Note: the PDK is modified. The flow below ran on IHP SG13G2 with a modified .lib file, in which the cells' delays, pin capacitances and power were randomly rescaled. The results are therefore not those of the original IHP SG13G2. The other PDK files (.lef, .gds, wire RC) are unchanged.

==> src/rtl/ddr_cmd_pkg.sv <==
// Shared definitions for the DDR command scheduler.
// Holds the FSM state encoding, the default beat and chunk sizes, and the
// descriptor record layout that is used at the default widths
// (64-bit address, 32-bit byte count).
package ddr_cmd_pkg;

  typedef enum logic [1:0] {
    S_IDLE,
    S_ISSUE,
    S_ARM,
    S_WAIT
  } state_t;

  localparam int DEF_BEAT_BYTES  = 32;
  localparam int DEF_CHUNK_BYTES = 4096;

  localparam int DESC_ADDR_W  = 64;
  localparam int DESC_BYTES_W = 32;

  typedef struct packed {
    logic [DESC_ADDR_W-1:0]  addr;
    logic [DESC_BYTES_W-1:0] bytes;
    logic                    write;
  } desc_t;

endpackage

==> src/rtl/ddr_desc_fifo.sv <==
// Synchronous register FIFO for transfer descriptors.
// Ports:
//   clk, rst_n   - clock, synchronous active-low reset (flushes the FIFO)
//   push, wdata  - write request and data (ignored when full)
//   pop          - read request (ignored when empty)
//   rdata        - head entry, valid whenever empty is low (show-ahead)
//   full, empty  - occupancy flags
// DEPTH must be a power of two and at least 2.
module ddr_desc_fifo #(
  parameter int DW    = 97,
  parameter int DEPTH = 4
) (
  input  logic          clk,
  input  logic          rst_n,
  input  logic          push,
  input  logic [DW-1:0] wdata,
  input  logic          pop,
  output logic [DW-1:0] rdata,
  output logic          full,
  output logic          empty
);

  localparam int AW = $clog2(DEPTH);

  logic [DW-1:0] mem [DEPTH];
  logic [AW-1:0] wr_ptr;
  logic [AW-1:0] rd_ptr;
  logic [AW:0]   count;
  logic          do_push;
  logic          do_pop;

  assign full    = (count == (AW+1)'(DEPTH));
  assign empty   = (count == '0);
  assign do_push = push && !full;
  assign do_pop  = pop && !empty;
  assign rdata   = mem[rd_ptr];

  always_ff @(posedge clk) begin
    if (do_push) begin
      mem[wr_ptr] <= wdata;
    end
  end

  always_ff @(posedge clk) begin
    if (!rst_n) begin
      wr_ptr <= '0;
      rd_ptr <= '0;
      count  <= '0;
    end else begin
      if (do_push) begin
        wr_ptr <= wr_ptr + AW'(1);
      end
      if (do_pop) begin
        rd_ptr <= rd_ptr + AW'(1);
      end
      if (do_push && !do_pop) begin
        count <= count + (AW+1)'(1);
      end else if (!do_push && do_pop) begin
        count <= count - (AW+1)'(1);
      end
    end
  end

endmodule

==> src/rtl/ddr_cmd_sched.sv <==
// Upstream command scheduler for the AXI DDR data mover.
// Queues transfer descriptors, splits each into chunks of at most CHUNK_BYTES
// and strobes them one at a time to the mover, waiting for the mover's idle
// between chunks. Pulses desc_done once per descriptor.
// Ports:
//   clk, rst_n                          - clock, synchronous active-low reset
//   init_cmptd                          - DDR calibration done; gates new pops
//   desc_valid/desc_ready               - descriptor handshake (ready = !full)
//   desc_addr, desc_bytes, desc_write   - descriptor fields
//   ddr_st_addr_out, ddr_len, cmd_type  - chunk fields, held until next issue
//   ddr_conf                            - one-cycle chunk start strobe
//   idle                                - mover fully idle
//   desc_done                           - one-cycle descriptor completion pulse
//   busy                                - queue non-empty or FSM active
// Optional: define DDR_CMD_SCHED_PERF_EN to add perf_busy_cycles (saturating
// count of active FSM cycles) and perf_desc_count (wrapping done count).
module ddr_cmd_sched
  import ddr_cmd_pkg::*;
#(
  parameter int C_AXI_ADDR_WIDTH = 64,
  parameter int SINGLE_LEN       = 24,
  parameter int TOTAL_LEN        = 32,
  parameter int CHUNK_BYTES      = DEF_CHUNK_BYTES,
  parameter int BEAT_BYTES       = DEF_BEAT_BYTES,
  parameter int QDEPTH           = 4
) (
  input  logic                        clk,
  input  logic                        rst_n,
  input  logic                        init_cmptd,
  input  logic                        desc_valid,
  output logic                        desc_ready,
  input  logic [C_AXI_ADDR_WIDTH-1:0] desc_addr,
  input  logic [TOTAL_LEN-1:0]        desc_bytes,
  input  logic                        desc_write,
  output logic [C_AXI_ADDR_WIDTH-1:0] ddr_st_addr_out,
  output logic [SINGLE_LEN-1:0]       ddr_len,
  output logic                        ddr_conf,
  output logic                        cmd_type,
  input  logic                        idle,
  output logic                        desc_done,
  output logic                        busy
`ifdef DDR_CMD_SCHED_PERF_EN
  ,
  output logic [31:0]                 perf_busy_cycles,
  output logic [15:0]                 perf_desc_count
`endif
);

  localparam int DW = C_AXI_ADDR_WIDTH + TOTAL_LEN + 1;
  localparam logic [TOTAL_LEN-1:0] BEAT_MASK  = ~TOTAL_LEN'(BEAT_BYTES - 1);
  localparam logic [TOTAL_LEN-1:0] CHUNK_MAX  = TOTAL_LEN'(CHUNK_BYTES);

  state_t                      state;
  logic [C_AXI_ADDR_WIDTH-1:0] cur_addr;
  logic [TOTAL_LEN-1:0]        rem_bytes;
  logic                        cur_write;
  logic [TOTAL_LEN-1:0]        chunk_len;

  logic                        fifo_full;
  logic                        fifo_empty;
  logic                        fifo_push;
  logic                        fifo_pop;
  logic [DW-1:0]               fifo_wdata;
  logic [DW-1:0]               fifo_rdata;
  logic [C_AXI_ADDR_WIDTH-1:0] head_addr;
  logic [TOTAL_LEN-1:0]        head_bytes;
  logic                        head_write;

  assign desc_ready = !fifo_full;
  assign fifo_push  = desc_valid && !fifo_full;
  // Byte counts are rounded down to whole beats on entry to the queue.
  assign fifo_wdata = {desc_addr, desc_bytes & BEAT_MASK, desc_write};
  assign {head_addr, head_bytes, head_write} = fifo_rdata;
  assign fifo_pop   = (state == S_IDLE) && !fifo_empty && init_cmptd && idle;
  assign busy       = !fifo_empty || (state != S_IDLE);

  ddr_desc_fifo #(
    .DW    (DW),
    .DEPTH (QDEPTH)
  ) u_fifo (
    .clk   (clk),
    .rst_n (rst_n),
    .push  (fifo_push),
    .wdata (fifo_wdata),
    .pop   (fifo_pop),
    .rdata (fifo_rdata),
    .full  (fifo_full),
    .empty (fifo_empty)
  );

  always_comb begin
    chunk_len = rem_bytes;
    if (rem_bytes > CHUNK_MAX) begin
      chunk_len = CHUNK_MAX;
    end
  end

  always_ff @(posedge clk) begin
    if (!rst_n) begin
      state           <= S_IDLE;
      cur_addr        <= '0;
      rem_bytes       <= '0;
      cur_write       <= 1'b0;
      ddr_conf        <= 1'b0;
      desc_done       <= 1'b0;
      ddr_st_addr_out <= '0;
      ddr_len         <= '0;
      cmd_type        <= 1'b0;
    end else begin
      ddr_conf  <= 1'b0;
      desc_done <= 1'b0;
      case (state)
        S_IDLE: begin
          if (fifo_pop) begin
            cur_addr  <= head_addr;
            rem_bytes <= head_bytes;
            cur_write <= head_write;
            // Empty descriptors complete immediately without touching the mover.
            if (head_bytes == '0) begin
              desc_done <= 1'b1;
            end else begin
              state <= S_ISSUE;
            end
          end
        end
        S_ISSUE: begin
          ddr_conf        <= 1'b1;
          ddr_st_addr_out <= cur_addr;
          ddr_len         <= SINGLE_LEN'(chunk_len);
          cmd_type        <= cur_write;
          cur_addr        <= cur_addr + C_AXI_ADDR_WIDTH'(chunk_len);
          rem_bytes       <= rem_bytes - chunk_len;
          state           <= S_ARM;
        end
        // The mover only drops idle after seeing the strobe, so idle is
        // not trusted for one cycle here.
        S_ARM: begin
          state <= S_WAIT;
        end
        S_WAIT: begin
          if (idle) begin
            if (rem_bytes != '0) begin
              state <= S_ISSUE;
            end else begin
              desc_done <= 1'b1;
              state     <= S_IDLE;
            end
          end
        end
        default: begin
          state <= S_IDLE;
        end
      endcase
    end
  end

`ifdef DDR_CMD_SCHED_PERF_EN
  always_ff @(posedge clk) begin
    if (!rst_n) begin
      perf_busy_cycles <= '0;
      perf_desc_count  <= '0;
    end else begin
      if ((state != S_IDLE) && (perf_busy_cycles != '1)) begin
        perf_busy_cycles <= perf_busy_cycles + 32'd1;
      end
      if (desc_done) begin
        perf_desc_count <= perf_desc_count + 16'd1;
      end
    end
  end
`endif

endmodule

==> config.mk <==
export PLATFORM = ihp-sg13g2
export DESIGN_NAME = ddr_cmd_sched
export DESIGN_NICKNAME = d
export VERILOG_FILES = /design/src/rtl/ddr_cmd_pkg.sv /design/src/rtl/ddr_desc_fifo.sv /design/src/rtl/ddr_cmd_sched.sv
export SDC_FILE = /design/constraint.sdc
export NUM_CORES = 1
export LEC_CHECK = 0
export BUFFER_PORTS_ARGS = -buffer_cell sg13g2_buf_2
export CAP_MARGIN = 20
export CORE_ASPECT_RATIO = 1.25
export CORE_MARGIN = 25
export CORE_UTILIZATION = 51
export DETAILED_ROUTE_END_ITERATION = 12
export LIB_FILES = /design/modified/sg13g2_stdcell_typ_1p20V_25C.lib
export PLACE_DENSITY = 0.71
export SYNTH_ARGS = -nofsm -noshare
export SYNTH_HDL_FRONTEND = slang
export SYNTH_SLANG_ARGS = --single-unit
==> constraint.sdc <==
create_clock -name clk -period 2.3 [get_ports clk]
set_clock_uncertainty 0.05 [all_clocks]
set_input_delay 0.115 -clock clk [delete_from_list [all_inputs] [get_ports clk]]
set_output_delay 0.115 -clock clk [all_outputs]
set_load 0.005 [all_outputs]
==> ihp-sg13g2_excerpts/config.mk <==
# Some lines of ihp-sg13g2/config.mk
# A value set with ?= is a default, which the design's own settings replace.
export DONT_USE_CELLS += \
sg13g2_lgcp_1 \
sg13g2_sighold \
sg13g2_slgcp_1 \
sg13g2_dfrbp_2
export IO_PLACER_V ?= Metal2
export IO_PLACER_H ?= Metal3
export MIN_ROUTING_LAYER    ?= Metal2
export MAX_ROUTING_LAYER    ?= Metal5
==> ihp-sg13g2_excerpts/tech.lef <==
# Some lines of ihp-sg13g2/lef/sg13g2_tech.lef
LAYER Metal2
  TYPE ROUTING ;
  DIRECTION VERTICAL ;
  PITCH 0.48 ;
  WIDTH 0.20 ;
END Metal2
LAYER Metal3
  TYPE ROUTING ;
  DIRECTION HORIZONTAL ;
  PITCH 0.42 ;
  WIDTH 0.20 ;
END Metal3
LAYER Metal4
  TYPE ROUTING ;
  DIRECTION VERTICAL ;
  PITCH 0.48 ;
  WIDTH 0.20 ;
END Metal4
LAYER Metal5
  TYPE ROUTING ;
  DIRECTION HORIZONTAL ;
  PITCH 0.42 ;
  WIDTH 0.20 ;
END Metal5
# Some lines of ihp-sg13g2/lef/sg13g2_stdcell.lef
SITE CoreSite
  CLASS CORE ;
  SIZE 0.48 BY 3.78 ;
END CoreSite
==> ihp-sg13g2_excerpts/setRC.tcl <==
# Some lines of ihp-sg13g2/setRC.tcl
# kohm/um and pF/um, for estimates until the routed wires are extracted.
set_layer_rc -layer Metal2 -resistance 2.53519E-03 -capacitance 1.69121E-04
set_layer_rc -layer Metal3 -resistance 1.54329E-03 -capacitance 1.82832E-04
set_layer_rc -layer Metal4 -resistance 6.31424E-04 -capacitance 1.66454E-04
set_layer_rc -layer Metal5 -resistance 6.84051E-04 -capacitance 8.57431E-05
set_wire_rc -signal -resistance 2.07259E-03 -capacitance 1.73072E-04
set_wire_rc -clock -resistance 2.48603E-03 -capacitance 1.44812E-04
==> ihp-sg13g2_excerpts/modified/cells.lib <==
/* Modified .lib (not the original IHP SG13G2 values) */
/* Excerpt of the modified library that the flow read. It holds, for a selection of cell families,
   the type with the most total area after synthesis of run 1. It also covers part of the worst
   setup path after synthesis of run 1. Some of that path's arcs have their delay table, with only
   the index points near the path's slews and loads. Of an arc's conditions, only those that set its
   delay on the path are kept. The other tables are samples, cut to their first index points. Other
   cells, attributes and tables are omitted. */
/* /design/modified/sg13g2_stdcell_typ_1p20V_25C.lib (modified) */
library (sg13g2_stdcell_typ_1p20V_25C) {
  delay_model : table_lookup;
  capacitive_load_unit (1,pf);
  leakage_power_unit : "1pW";
  time_unit : "1ns";
  voltage_unit : "1V";
  nom_voltage : 1.2;
  power_lut_template (POWER_7x7ds1) {
    variable_1 : input_transition_time;
    variable_2 : total_output_net_capacitance;
  }
  lu_table_template (TIMING_DELAY_7x7ds1) {
    variable_1 : input_net_transition;
    variable_2 : total_output_net_capacitance;
  }
  power_lut_template (passive_POWER_7x1ds1) {
    variable_1 : input_transition_time;
  }
  cell (sg13g2_a21oi_1) {
    area : 9.072;
    cell_leakage_power : 107.608;
    pin (Y) {
      direction : "output";
      function : "!((A1*A2)+B1)";
      timing () {
        related_pin : "A1";
        timing_sense : negative_unate;
        timing_type : combinational;
        cell_rise (TIMING_DELAY_7x7ds1) {
          index_1 ("0.0186, 0.0966, 0.174");
          index_2 ("0.001, 0.0234");
          values ( \
            "0.0426883, 0.16262", \
            "0.0661095, 0.192157", \
            "0.0789303, 0.216991" \
          );
        }
      }
    }
    pin (A1) {
      direction : "input";
      capacitance : 0.00298378;
    }
    pin (A2) {
      direction : "input";
      capacitance : 0.003019;
    }
    pin (B1) {
      direction : "input";
      capacitance : 0.00284951;
    }
  }
  cell (sg13g2_and2_1) {
    area : 9.072;
    cell_leakage_power : 100.455;
    pin (X) {
      direction : "output";
      function : "(A*B)";
    }
    pin (A) {
      direction : "input";
      capacitance : 0.0033816;
    }
    pin (B) {
      direction : "input";
      capacitance : 0.00337304;
    }
  }
  cell (sg13g2_and4_1) {
    area : 14.5152;
    pin (X) {
      direction : "output";
      function : "(A*B*C*D)";
      timing () {
        related_pin : "D";
        timing_sense : positive_unate;
        timing_type : combinational;
        cell_rise (TIMING_DELAY_7x7ds1) {
          index_1 ("0.0186, 0.0966");
          index_2 ("0.001, 0.0234");
          values ( \
            "0.138272, 0.22029", \
            "0.165943, 0.24834" \
          );
        }
      }
    }
    pin (A) {
      direction : "input";
      capacitance : 0.00315179;
    }
    pin (B) {
      direction : "input";
      capacitance : 0.0033194;
    }
    pin (C) {
      direction : "input";
      capacitance : 0.00331328;
    }
    pin (D) {
      direction : "input";
      capacitance : 0.00332387;
    }
  }
  cell (sg13g2_buf_1) {
    area : 7.2576;
    cell_leakage_power : 105.904;
    pin (X) {
      direction : "output";
      function : "A";
    }
    pin (A) {
      direction : "input";
      capacitance : 0.00291977;
    }
  }
  cell (sg13g2_buf_4) {
    area : 14.5152;
    pin (X) {
      direction : "output";
      function : "A";
      timing () {
        related_pin : "A";
        timing_sense : positive_unate;
        timing_type : combinational;
        cell_rise (TIMING_DELAY_7x7ds1) {
          index_1 ("0.0186, 0.0966, 0.174");
          index_2 ("0.001, 0.0936");
          values ( \
            "0.0687368, 0.142078", \
            "0.109185, 0.183673", \
            "0.137807, 0.214694" \
          );
        }
      }
    }
    pin (A) {
      direction : "input";
      capacitance : 0.00477577;
    }
  }
  cell (sg13g2_dfrbpq_1) {
    area : 48.9888;
    cell_leakage_power : 551.357;
    pin (Q) {
      direction : "output";
      function : "IQ";
      timing () {
        related_pin : "CLK";
        timing_sense : non_unate;
        timing_type : rising_edge;
        cell_rise (TIMING_DELAY_7x7ds1) {
          index_1 ("0.0186, 0.0966, 0.174");
          index_2 ("0.001, 0.0234, 0.039");
          values ( \
            "0.10004, 0.141796, 0.169518", \
            "0.124085, 0.166209, 0.194006", \
            "0.140513, 0.18256, 0.210349" \
          );
        }
      }
    }
    pin (CLK) {
      direction : "input";
      capacitance : 0.00329592;
      internal_power () {
        rise_power (passive_POWER_7x1ds1) {
          index_1 ("0.0186, 0.0966");
          values ( \
            "0.0130352, 0.0125794" \
          );
        }
      }
    }
    pin (D) {
      direction : "input";
      capacitance : 0.00168935;
    }
    pin (RESET_B) {
      direction : "input";
      capacitance : 0.00605313;
    }
    ff (IQ,IQN) {
      clear : "RESET_B'";
      clocked_on : "CLK";
      next_state : "D";
    }
  }
  cell (sg13g2_inv_1) {
    area : 5.4432;
    cell_leakage_power : 39.692;
    pin (Y) {
      direction : "output";
      function : "!(A)";
      timing () {
        related_pin : "A";
        timing_sense : negative_unate;
        timing_type : combinational;
        cell_rise (TIMING_DELAY_7x7ds1) {
          index_1 ("0.0186, 0.0966, 0.174");
          index_2 ("0.001, 0.0234, 0.039");
          values ( \
            "0.0213873, 0.0882928, 0.133262", \
            "0.0414267, 0.132474, 0.179236", \
            "0.0514377, 0.167471, 0.219686" \
          );
        }
      }
    }
    pin (A) {
      direction : "input";
      capacitance : 0.00332624;
    }
  }
  cell (sg13g2_mux2_1) {
    area : 18.144;
    cell_leakage_power : 162.584;
    pin (X) {
      direction : "output";
      function : "(!S*A0)+(S*A1)";
      timing () {
        related_pin : "A0";
        timing_sense : positive_unate;
        timing_type : combinational;
        cell_rise (TIMING_DELAY_7x7ds1) {
          index_1 ("0.0186, 0.0966, 0.174");
          index_2 ("0.001, 0.0234");
          values ( \
            "0.0458799, 0.0868911", \
            "0.0665036, 0.107708", \
            "0.0805379, 0.122261" \
          );
        }
      }
      internal_power () {
        related_pin : "S";
        rise_power (POWER_7x7ds1) {
          index_1 ("0.0186, 0.0966");
          index_2 ("0.001, 0.0234, 0.039");
          values ( \
            "0.0084414, 0.00879535, 0.00882093", \
            "0.00835645, 0.00869246, 0.00874677" \
          );
        }
      }
    }
    pin (A0) {
      direction : "input";
      capacitance : 0.00300299;
    }
    pin (A1) {
      direction : "input";
      capacitance : 0.00311538;
    }
    pin (S) {
      direction : "input";
      capacitance : 0.00545433;
    }
  }
  cell (sg13g2_nand2_1) {
    area : 7.2576;
    cell_leakage_power : 63.3716;
    pin (Y) {
      direction : "output";
      function : "!(A*B)";
      internal_power () {
        related_pin : "B";
        rise_power (POWER_7x7ds1) {
          index_1 ("0.0186, 0.0966");
          index_2 ("0.001, 0.0234, 0.039");
          values ( \
            "0.00195651, 0.00210449, 0.00207974", \
            "0.0018035, 0.00196796, 0.00197317" \
          );
        }
      }
    }
    pin (A) {
      direction : "input";
      capacitance : 0.00366513;
    }
    pin (B) {
      direction : "input";
      capacitance : 0.00378221;
    }
  }
  cell (sg13g2_nand4_1) {
    area : 10.8864;
    pin (Y) {
      direction : "output";
      function : "!(A*B*C*D)";
      timing () {
        related_pin : "D";
        timing_sense : negative_unate;
        timing_type : combinational;
        cell_fall (TIMING_DELAY_7x7ds1) {
          index_1 ("0.0186, 0.0966");
          index_2 ("0.001, 0.0234");
          values ( \
            "0.0597285, 0.187841", \
            "0.0783317, 0.208789" \
          );
        }
      }
    }
    pin (A) {
      direction : "input";
      capacitance : 0.00364621;
    }
    pin (B) {
      direction : "input";
      capacitance : 0.00382313;
    }
    pin (C) {
      direction : "input";
      capacitance : 0.00384692;
    }
    pin (D) {
      direction : "input";
      capacitance : 0.00380916;
    }
  }
  cell (sg13g2_nor2_1) {
    area : 7.2576;
    cell_leakage_power : 63.8511;
    pin (Y) {
      direction : "output";
      function : "!(A+B)";
      timing () {
        related_pin : "A";
        timing_sense : negative_unate;
        timing_type : combinational;
        cell_rise (TIMING_DELAY_7x7ds1) {
          index_1 ("0.0186, 0.0966, 0.174");
          index_2 ("0.001, 0.0234");
          values ( \
            "0.0335583, 0.138334", \
            "0.0524885, 0.163232", \
            "0.0627744, 0.184957" \
          );
        }
      }
    }
    pin (A) {
      direction : "input";
      capacitance : 0.00425695;
    }
    pin (B) {
      direction : "input";
      capacitance : 0.00408668;
    }
  }
  cell (sg13g2_o21ai_1) {
    area : 9.072;
    cell_leakage_power : 64.5864;
    pin (Y) {
      direction : "output";
      function : "!((A1+A2)*B1)";
      timing () {
        related_pin : "A2";
        timing_sense : negative_unate;
        timing_type : combinational;
        cell_rise (TIMING_DELAY_7x7ds1) {
          index_1 ("0.0186, 0.0966");
          index_2 ("0.001, 0.0234");
          values ( \
            "0.0508809, 0.188237", \
            "0.0764707, 0.219233" \
          );
        }
      }
    }
    pin (A1) {
      direction : "input";
      capacitance : 0.0043493;
    }
    pin (A2) {
      direction : "input";
      capacitance : 0.00430937;
    }
    pin (B1) {
      direction : "input";
      capacitance : 0.00414042;
    }
  }
  cell (sg13g2_or2_1) {
    area : 9.072;
    cell_leakage_power : 82.7244;
    pin (X) {
      direction : "output";
      function : "(A+B)";
      timing () {
        related_pin : "A";
        timing_sense : positive_unate;
        timing_type : combinational;
        cell_rise (TIMING_DELAY_7x7ds1) {
          index_1 ("0.0186, 0.0966, 0.174");
          index_2 ("0.001, 0.0234");
          values ( \
            "0.0326927, 0.0709578", \
            "0.0542476, 0.0928162", \
            "0.0681483, 0.107221" \
          );
        }
      }
    }
    pin (A) {
      direction : "input";
      capacitance : 0.0033575;
    }
    pin (B) {
      direction : "input";
      capacitance : 0.00312408;
    }
  }
  cell (sg13g2_tiehi) {
    area : 7.2576;
    cell_leakage_power : 41.8076;
    pin (L_HI) {
      direction : "output";
      function : "1";
    }
  }
  cell (sg13g2_xnor2_1) {
    area : 14.5152;
    cell_leakage_power : 200.61;
    pin (Y) {
      direction : "output";
      function : "!(A^B)";
    }
    pin (A) {
      direction : "input";
      capacitance : 0.00567801;
    }
    pin (B) {
      direction : "input";
      capacitance : 0.00513919;
    }
  }
  cell (sg13g2_xor2_1) {
    area : 14.5152;
    pin (X) {
      direction : "output";
      function : "(A^B)";
      timing () {
        related_pin : "B";
        timing_sense : positive_unate;
        timing_type : combinational;
        when : "!A";
        cell_fall (TIMING_DELAY_7x7ds1) {
          index_1 ("0.0186, 0.0966, 0.174");
          index_2 ("0.001, 0.0234");
          values ( \
            "0.0493883, 0.0865444", \
            "0.0684286, 0.106466", \
            "0.0813941, 0.120388" \
          );
        }
      }
    }
    pin (A) {
      direction : "input";
      capacitance : 0.00580272;
    }
    pin (B) {
      direction : "input";
      capacitance : 0.00518697;
    }
  }
}
The following results are with the modified .lib, not the original.
=== Cells and area after synthesis of run 1, for the excerpt's cell types ===
{| class="wikitable"
|+ Cells by type
! cell type !! number !! area of all instances (um^2)
|-
| dfrbpq_1 || 556 || 27237.8
|-
| mux2_1 || 388 || 7039.9
|-
| nand2_1 || 223 || 1618.4
|-
| buf_1 || 195 || 1415.2
|-
| a21oi_1 || 131 || 1188.4
|-
| o21ai_1 || 83 || 753.0
|-
| nor2_1 || 88 || 638.7
|-
| xnor2_1 || 21 || 304.8
|-
| nand4_1 || 24 || 261.3
|-
| and2_1 || 22 || 199.6
|-
| inv_1 || 35 || 190.5
|-
| buf_4 || 13 || 188.7
|-
| xor2_1 || 11 || 159.7
|-
| or2_1 || 14 || 127.0
|-
| and4_1 || 6 || 87.1
|-
| tiehi || 1 || 7.3
|-
| types not in the excerpt (21) || 444 || 7342.5
|-
| all cells || 2255 || 48759.8
|}

=== Worst setup path after synthesis of run 1, arc by arc ===
No wires, ideal clock.

* Path kind: register -> register
* Clock arrival at the launching flip-flop: 0.0000 ns

{| class="wikitable"
|+ Arcs
! cell type !! arc !! transitions !! input transition (ns) !! output load (pF) !! arc delay (ns)
|-
| dfrbpq_1 || CLK -> Q || rise -> rise || 0.0000 || 0.0050 || 0.1017
|-
| buf_4 || A -> X || rise -> rise || 0.0208 || 0.0200 || 0.0849
|-
| and3_1 || B -> X || rise -> rise || 0.0361 || 0.0034 || 0.1131
|-
| buf_2 || A -> X || rise -> rise || 0.0338 || 0.0150 || 0.0823
|-
| and3_2 || C -> X || rise -> rise || 0.0414 || 0.0050 || 0.1401
|-
| buf_4 || A -> X || rise -> rise || 0.0378 || 0.0190 || 0.0930
|-
| and2_1 || A -> X || rise -> rise || 0.0358 || 0.0050 || 0.0848
|-
| buf_4 || A -> X || rise -> rise || 0.0348 || 0.0266 || 0.0975
|-
| and4_1 || D -> X || rise -> rise || 0.0427 || 0.0034 || 0.1557
|-
| buf_2 || A -> X || rise -> rise || 0.0411 || 0.0147 || 0.0853
|-
| and4_1 || D -> X || rise -> rise || 0.0411 || 0.0030 || 0.1534
|-
| buf_1 || A -> X || rise -> rise || 0.0397 || 0.0152 || 0.0975
|-
| and3_2 || C -> X || rise -> rise || 0.0696 || 0.0079 || 0.1565
|-
| nand4_1 || D -> Y || rise -> fall || 0.0432 || 0.0051 || 0.0892
|-
| xor2_1 || B -> X || fall -> fall || 0.0713 || 0.0041 || 0.0674
|-
| o21ai_1 || A2 -> Y || fall -> rise || 0.0327 || 0.0017 || 0.0597
|}

* Data arrival time: 1.6621 ns
* Data required time: 2.1685 ns
* Path slack: 0.5064 ns

The following results are with the modified .lib, not the original.
==> qor_table.md, run 1 <==
| Item | Reported | Unit |
| --- | --- | --- |
| Outcome | finished, violations left | - |
| Failing checks | fanout limit | - |
| Top cell type's share of synthesized area | 55.9 | % |
| Length in cells of the worst reg-to-reg path | 8 | - |
| Routed length per instance | 32.1 | um |
| Max-fanout violation count | 1 | - |
| Floorplan core area | 94900 | um2 |
| Number of remaining DRC errors | 0 | - |
| TNS Setup | 0 | ns |
| Number of maximum-capacitance violations | 0 | - |
| Violation count after the first detailed-route iteration | 1135 | - |
| Share of cells above drive strength 1 | 9.86 | % |
| Achievable Freq | 496 | MHz |
| Total setup buffers inserted after CTS | 0 | - |
| Final global-route overflow total | 0 | - |
| Die area | 129000 | um2 |
| Post-synth design cell area | 48800 | um2 |
| Antenna Violating Nets Remaining | 0 | - |
| Fraction of Metal2 tracks used by global routing | 25.1 | % |
| Number of placement rows | 91 | - |
| Number of search-and-repair iterations in the first detailed-routing pass | 8 | - |
| Final routed wirelength across all metal layers | 102 | mm |
| Number of antenna diodes | 0 | - |
| Yosys Warn Count | 1 | - |
| Layout-stage area growth over the synthesis result | 23.6 | % |
| Number of antenna violations at the first check in global routing | 0 | - |
| H-tree levels | 4 | - |
| Fin. Hold Viols | 0 | - |
| Final-stage net count | 3277 | - |
| Slew of the pin with the lowest slew margin | 0.483 | ns |
| Worst endpoint required time | 2.51 | ns |
| Count of vias placed by the detailed router | 19422 | - |
| Average vias per placed instance | 6.10 | - |
| Clock-pin slew reported for the worst setup and hold paths after clock tree synthesis | 0.03 | ns |
| Clock network latency to the later pin of the worst-skew pair | 0.35 | ns |
| Count of mapped cells out of synthesis | 2255 | - |
| Most common cell in the netlist | dfrbpq_1 | - |
| Reg2reg setup slack | 0.28 | ns |
| Busiest layer in global routing | Metal2 | - |
| Global routing usage summed across all routing layers | 10.2 | % |
| Wire length of the first global-routing pass | 154 | mm |
| Synth cell types | 37 | - |
| Total of cells resized after clock tree synthesis | 0 | - |
| Global Route Metal3 Usage | 16.4 | % |
| Setup slack after layout | 0.282 | ns |
| Critical Setup Path Class | register to register | - |
| Largest cells by area after synthesis | dfrbpq_1 (56%), mux2_1 (14%), mux4_1 (7.2%) | - |
| Class of the most critical hold timing path | input pin to register | - |
| Area leader, netlist | dfrbpq_1 | - |
| Deepest clock path buffer count | 3 | - |
| Leakage power summed over all cells | 2030 | nW |
| Metal4 demand-to-capacity share in global routing | 0.231 | % |
| Number of hold buffers added after CTS | 95 | - |
| Die H | 396 | um |
| DIE WIDTH | 327 | um |
| TritonCTS clock tree | built | - |
| Worst Setup Slack post-DPL | 0.357 | ns |
| Prevailing post-synth register cell | dfrbpq_1 | - |
| Critical Path Fanout Max | 7 | - |
| Placed wire-length estimate after detailed placement | 80.1 | mm |
| Cell chosen for the clock root | buf_16 | - |
| Kind of end point of the critical path | register | - |
| Sequential share of the synthesized area | 55.9 | % |
| Portion of the clock cycle consumed by the worst path in the final layout | 87.7 | % |
| Tap Count | 0 | - |
| Sinks on Clock Net | 556 | - |
| Setup repair after global routing missed its margin | false | - |
| Largest vdd supply drop | 21.6 | mV |
| Number of port buffers | 178 | - |
| Final Critical Period | 2.02 | ns |
| GP Congestion | 0.545 | - |
| Max-Slew Margin vs Limit | 80.7 | % |
| Worst Setup EP | cur_addr[45]$_SDFFE_PN0P_ | - |
| Data arrival at the endpoint of the critical path | 2.23 | ns |
| Worst setup path startpoint | cur_addr[15]$_SDFFE_PN0P_ | - |
| Launching element type of the critical path | register | - |
| RR Endpoint | cur_addr[45]$_SDFFE_PN0P_ | - |
| Starting Density | 51.4 | % |
| Finish-stage setup viols | 0 | - |
| Number of storage elements in the synthesis netlist | 556 | - |
| Cts bufs inserted | 87 | - |
| Startpoint of the worst-slack reg-to-reg timing path | cur_addr[15]$_SDFFE_PN0P_ | - |
| Total power density per cell area | 575 | nW/um2 |
| Largest net degree at the start of global routing | 17 | - |
| Total I/O pin count | 195 | - |
| Ranking of synthesized cells by instance count | dfrbpq_1 (556), mux2_1 (388), nand2_1 (223) | - |
| Number of global-route vias before repair | 20713 | - |
| Final number of max-transition violations | 0 | - |
| Post-synthesis area per instance | 21.6 | um2 |
## sequential cells by signal, summed over array words and instances, names as in the netlist, named ones only
register	cells
u_fifo.wr_ptr	2
ddr_len	13
ddr_st_addr_out	64
cmd_type	1
cur_write	1
u_fifo.mem	368
u_fifo.rd_ptr	2
state	2
ddr_conf	1
cur_addr	64
rem_bytes	32
desc_done	1
u_fifo.count	3
## how the worst min path moves through the flow
stage | startpoint | to | slack [ns] | depth (start not counted)
global placement | u_fifo.mem[0][4]$_DFFE_PP_ | u_fifo.mem[0][4]$_DFFE_PP_ | 0.14 | 1
CTS | init_cmptd | u_fifo.count[2]$_SDFFE_PN0P_ | 0.03 | 4
detailed placement | u_fifo.mem[2][52]$_DFFE_PP_ | u_fifo.mem[2][52]$_DFFE_PP_ | 0.14 | 1
floorplan | u_fifo.mem[0][0]$_DFFE_PP_ | u_fifo.mem[0][0]$_DFFE_PP_ | 0.13 | 1
global route | init_cmptd | u_fifo.count[2]$_SDFFE_PN0P_ | 0.02 | 4
finish | init_cmptd | u_fifo.count[2]$_SDFFE_PN0P_ | 0.06 | 4
## power breakdown
| group | total (mW) | switching [mW] | internal, mW |
|---|---|---|---|
| sequential | 19.7 | 0.900 | 18.8 |
| clock | 10.7 | 3.48 | 7.17 |
| combinational | 4.24 | 2.20 | 2.05 |
| total | 34.6 | 6.58 | 28.1 |
## metal layers
layer	up-vias	routed length, um
Metal2	9058	53700
Metal3	441	45800
Metal1	9912	-
Metal5	-	48
Metal4	11	2600
## cells by family (layout without fill, tap and decap cells)
group           count (synthesis)  in the layout  share of synthesized area [%]
simple gates                  590            590                           10.5
flops                         556            556                           55.9
mux                           480            480                           21.6
compound gates                315            315                           6.52
buf+inv                       280            644                           4.46
xor+xnor                       32             32                          0.953
other cells                     2            567                         0.0298
## cell usage in the layout, fill, tap and decap left out, drive strengths merged
cell type	synthesis	layout
a221oi	36	36
a22oi	59	59
or2	14	14
nand3	73	73
nand4	24	24
nor2	89	89
or3	6	6
nand2b	24	24
inv	35	36
a21oi	131	131
and4	6	6
o21ai	83	83
xor2	11	11
tielo	1	11
and2	23	23
nor2b	8	8
buf	245	513
dfrbpq	556	556
tiehi	1	556
nand2	223	223
mux2	388	388
nor4	33	33
nor3	38	38
nand3b	11	11
or4	3	3
and3	15	15
mux4	92	92
a21o	6	6
dlygate4sd3	0	95
xnor2	21	21
## worst max-delay path: stages, from the launching register on
cell	delay, ns
dfrbpq_1	0.16
and3_1	0.19
and3_2	0.21
and2_1	0.20
and4_1	0.27
nand4_1	0.24
nor4_2	0.38
nand2b_1	0.09
a221oi_1	0.14
## through the flow
stage | power [mW] | utilization, % | hold slack (ns) | area (um2) | instances
global route | 35.6 | 63.5 | 0.0177 | 60300 | 3184
floorplan | 22.7 | - | 0.133 | 52900 | 2820
detailed placement | 23.9 | 57.2 | 0.139 | 54300 | 2991
global placement | 23.7 | 57.2 | 0.138 | 54300 | 2991
CTS | 34.7 | 63.5 | 0.0258 | 60300 | 3184
finish | 34.6 | 63.5 | 0.0647 | 60300 | 3184
## cell type report
cell class              count  area, um2
fillers                  4413      34700
flip-flops and latches    556      27200
multi-input cells        1417      19300
repair buffers            511       4960
clock buffers              97       4400
tie cells                 567       4120
inverters                  35        191
clock inverters             1       10.9
Power figures use the tool's default switching activity.
==> inputs of run 2 (changes only) <==
Settings changed: PLACE_DENSITY 0.71 to 0.7, SYNTH_HIERARCHICAL set to 1.
The following results are with the modified .lib, not the original.
==> run 2 against run 1 <==
  * Critical path type unchanged
  * Power rose by 4.3%
  * The flow still finishes with violations (fanout limit)
  * Worst hold slack improved by 0.0078 ns
  * Via count rose by 4.3%
  * Highest routed layer is now Metal4
  * Sequential share of layout area fell by 0.35 points
  * Final area rose by 4.4%
  * Worst setup slack got worse by 0.065 ns
==> qor_table.md, run 2 <==
| Item | Reported | Unit | Delta |
| --- | --- | --- | --- |
| Outcome | finished, violations left | - |  |
| Failing checks | fanout limit | - |  |
| Cts bufs inserted | 89 | - | +2.3% |
| Top cell type's share of synthesized area | 55.1 | % | -0.81 points |
| Portion of the clock cycle consumed by the worst path in the final layout | 90.6 | % | +2.8 points |
| Commonest cells after routing, fill and taps aside | dfrbpq_1 (576), tiehi (576), mux2_1 (326), buf_2 (216), nand2_1 (215) | - |  |
| Finish-stage setup viols | 0 | - | unchanged |
| Achievable Freq | 480 | MHz | -3.1% |
| Cell chosen for the clock root | buf_16 | - |  |
| Number of maximum-capacitance violations | 0 | - | unchanged |
| Placed wire-length estimate after detailed placement | 80.1 | mm | about the same |
| Fin. Hold Viols | 0 | - | unchanged |
| Final design utilization | 63.3 | % | -0.17 points |
| Total of cells resized after clock tree synthesis | 0 | - | unchanged |
| Routed wl Metal4 | 2.71 | mm | +4.0% |
| Filler cells | 4618 | - | +4.6% |
| Top Registers | u_fifo/mem: 388 flops, cur_addr: 64 flops, ddr_st_addr_out: 64 flops | - |  |
| Number of buffers and inverters on the critical path | 2 | - | +2 |
| Violation count after the first detailed-route iteration | 1193 | - | +5.1% |
| Sinks on Clock Net | 576 | - | +3.6% |
| Sequential share of the synthesized area | 55.1 | % | -0.81 points |
| Die H | 404 | um | +2.2% |
| Setup repair after global routing missed its margin | false | - |  |
| Number of storage elements in the synthesis netlist | 576 | - | +3.6% |
| Final routed wirelength across all metal layers | 104 | mm | +1.6% |
| Final global-route overflow total | 0 | - | unchanged |
| Class of the most critical hold timing path | input pin to register | - |  |
| Number of remaining DRC errors | 0 | - | unchanged |
| Final-stage net count | 3460 | - | +5.6% |
| Multi-input gate area in the final layout | 20500 | um2 | +5.8% |
| Total setup buffers inserted after CTS | 0 | - | unchanged |
| GP Congestion | 0.535 | - | -1.9% |
| Yosys Warn Count | 4 | - | +3 |
| Area leader, netlist | dfrbpq_1 | - |  |
| TNS Setup | 0 | ns | unchanged |
| Antenna Violating Nets Remaining | 0 | - | unchanged |
| Worst endpoint required time | 2.53 | ns | +0.02 ns |
| Deepest clock path buffer count | 3 | - | unchanged |
| Largest stage delay on the critical path | 0.32 | ns | -0.06 ns |
| Tap Count | 0 | - | unchanged |
| Total power density per cell area | 574 | nW/um2 | -0.13% |
| Number of port buffers | 178 | - | unchanged |
| Kind of end point of the critical path | register | - |  |
| Slew of the pin with the lowest slew margin | 0.605 | ns | +0.123 ns |
| Post-synth design cell area | 51300 | um2 | +5.1% |
| Metal2 Wirelength | 52.2 | mm | -2.9% |
| Max-fanout violation count | 1 | - | unchanged |
| Final Critical Period | 2.08 | ns | +0.0654 ns |
| Number of search-and-repair iterations in the first detailed-routing pass | 5 | - | -3 |
| Number of global-route vias before repair | 21577 | - | +4.2% |
| Detailed-routed wire length on Metal3 | 48.9 | mm | +6.8% |
| Share of cells above drive strength 1 | 12.0 | % | +2.2 points |
| Global routing usage summed across all routing layers | 9.88 | % | -0.32 points |
| Average vias per placed instance | 6.02 | - | -1.3% |
| Clock-pin slew reported for the worst setup and hold paths after clock tree synthesis | 0.03 | ns | about the same |
| Number of placement rows | 93 | - | +2.2% |
| Critical Setup Path Class | register to register | - |  |
| Die area | 135000 | um2 | +4.4% |
| Worst path cell trace | nor4_2, nand4_1, buf_1, nor3_1, a21oi_1, o21ai_1, a221oi_1, o21ai_1, and3_1, buf_1, a22oi_1, a21oi_1 | - |  |
| Area taken by flip-flops and latches | 28200 | um2 | +3.6% |
| Ranking of synthesized cells by instance count | dfrbpq_1 (576), mux2_1 (326), nand2_1 (215) | - |  |
| Prevailing post-synth register cell | dfrbpq_1 | - |  |
| H-tree levels | 4 | - | unchanged |
| Count of mapped cells out of synthesis | 2348 | - | +4.1% |
| Floorplan core area | 99400 | um2 | +4.7% |
| Launching element type of the critical path | register | - |  |
| Clock network latency to the later pin of the worst-skew pair | 0.37 | ns | +0.02 ns |
| TritonCTS clock tree | built | - |  |
| Number of antenna diodes | 0 | - | unchanged |
| Largest vdd supply drop | 23.0 | mV | +6.5% |
| Critical Path Fanout Max | 7 | - | unchanged |
| Leakage power summed over all cells | 2130 | nW | +4.8% |
| Register with the most flip-flops | u_fifo/mem | - |  |
| Highest routing layer actually used | Metal4 | - |  |
| Largest cells by area after synthesis | dfrbpq_1 (55%), mux2_1 (12%), mux4_1 (7.2%) | - |  |
| Data arrival at the endpoint of the critical path | 2.31 | ns | +0.08 ns |
| Post-synthesis area per instance | 21.8 | um2 | +0.96% |
| Total I/O pin count | 195 | - | unchanged |
| Routed length per instance | 30.8 | um | -3.9% |
| DIE WIDTH | 334 | um | +2.1% |
| Number of hold buffers added after CTS | 95 | - | unchanged |
| Layout-stage area growth over the synthesis result | 22.7 | % |  |
| Family with the most delay on the worst path | compound AO/OA/AOI/OAI gates | - |  |
| Slowest cell on the critical path | and3_1 | - |  |
| Count of vias placed by the detailed router | 20262 | - | +4.3% |
| Largest net degree at the start of global routing | 17 | - | unchanged |
| Number of antenna violations at the first check in global routing | 0 | - | unchanged |
| Starting Density | 51.6 | % | +0.21 points |
| Synth cell types | 41 | - | +11% |
| Number of flip-flops in the largest register | 388 | - | +5.4% |
| Wire length of the first global-routing pass | 158 | mm | +2.3% |
| Final number of max-transition violations | 0 | - | unchanged |
| Max-Slew Margin vs Limit | 75.9 | % | -4.9 points |
| Most common cell in the netlist | dfrbpq_1 | - |  |
[run 2: cell types whose count changed in the layout (fill, tap and decap cells not counted), moves of 20 or more]
cell,previous run,this run
o21ai_1,83,131
tiehi,556,576
dfrbpq_1,556,576
mux2_1,388,326
tielo,11,31
mux2_2,0,70
a22oi_1,59,25
a21oi_1,131,156
[run 2: final cells by class]
class                   instances  share of cell area [%]
clock buffers                  97                    6.99
inverters                      53                   0.459
multi-input cells            1511                    32.5
flip-flops and latches        576                    44.9
tie cells                     607                    7.00
repair buffers                520                    8.15
[run 2: kinds of logic (layout without fill, tap and decap cells)]
logic type	count (synthesis)	in the layout	share of synthesized area (%)
simple gates	635	635	10.9
flops	576	576	55.1
mux	493	493	21.5
compound gates	365	365	7.06
buf+inv	258	670	4.98
xor+xnor	18	18	0.510
other cells	3	607	0.0425
[run 2: worst paths after layout]
check	to	cells after the start	startpoint	slack, ns
worst min-delay path	u_fifo/count[0]$_SDFFE_PN0P_	5	desc_valid	0.07
worst max-delay path	cur_addr[15]$_SDFFE_PN0P_	12	rem_bytes[26]$_SDFFE_PN0P_	0.22
worst max register to register	cur_addr[15]$_SDFFE_PN0P_	12	rem_bytes[26]$_SDFFE_PN0P_	0.22
worst min register to register	u_fifo/mem[3][30]$_DFFE_PP_	1	u_fifo/mem[3][30]$_DFFE_PP_	0.14
[run 2: routing by layer]
metal	GRT usage (%)	up-vias
Metal3	16.8	494
Metal1	-	10431
Metal2	23.2	9337
Metal4	0.112	0
Metal5	0	-
[run 2: report_power, final]
group          switching [mW]  internal [mW]
registers                1.07           19.9
clock network            3.53           7.17
logic                    2.24           2.21
[run 2: worst register-to-register path: cells and delay by family (launching register included)]
family,cells,stage delay (ns)
AOI/OAI and AO/OA,6,0.79
and+or+nand+nor,4,0.76
buffers and inverters,2,0.29
DFF,1,0.14
[run 2: stage by stage]
| step | instance area (um2) | cells | worst slack, ns | total power, mW | hold WS, ns |
|---|---|---|---|---|---|
| 6_report | 62900 | 3364 | 0.217 | 36.1 | 0.0724 |
| 5_1_grt | 62900 | 3364 | 0.0834 | 37.1 | 0.0407 |
| 4_1_cts | 62900 | 3364 | 0.267 | 36.2 | 0.0190 |
| 3_5_place_dp | 57000 | 3172 | 0.268 | 25.3 | 0.139 |
| 3_3_place_gp | 57000 | 3172 | 0.258 | 25.1 | 0.138 |
| 2_1_floorplan | 55600 | 2952 | 0.614 | 24.1 | 0.133 |
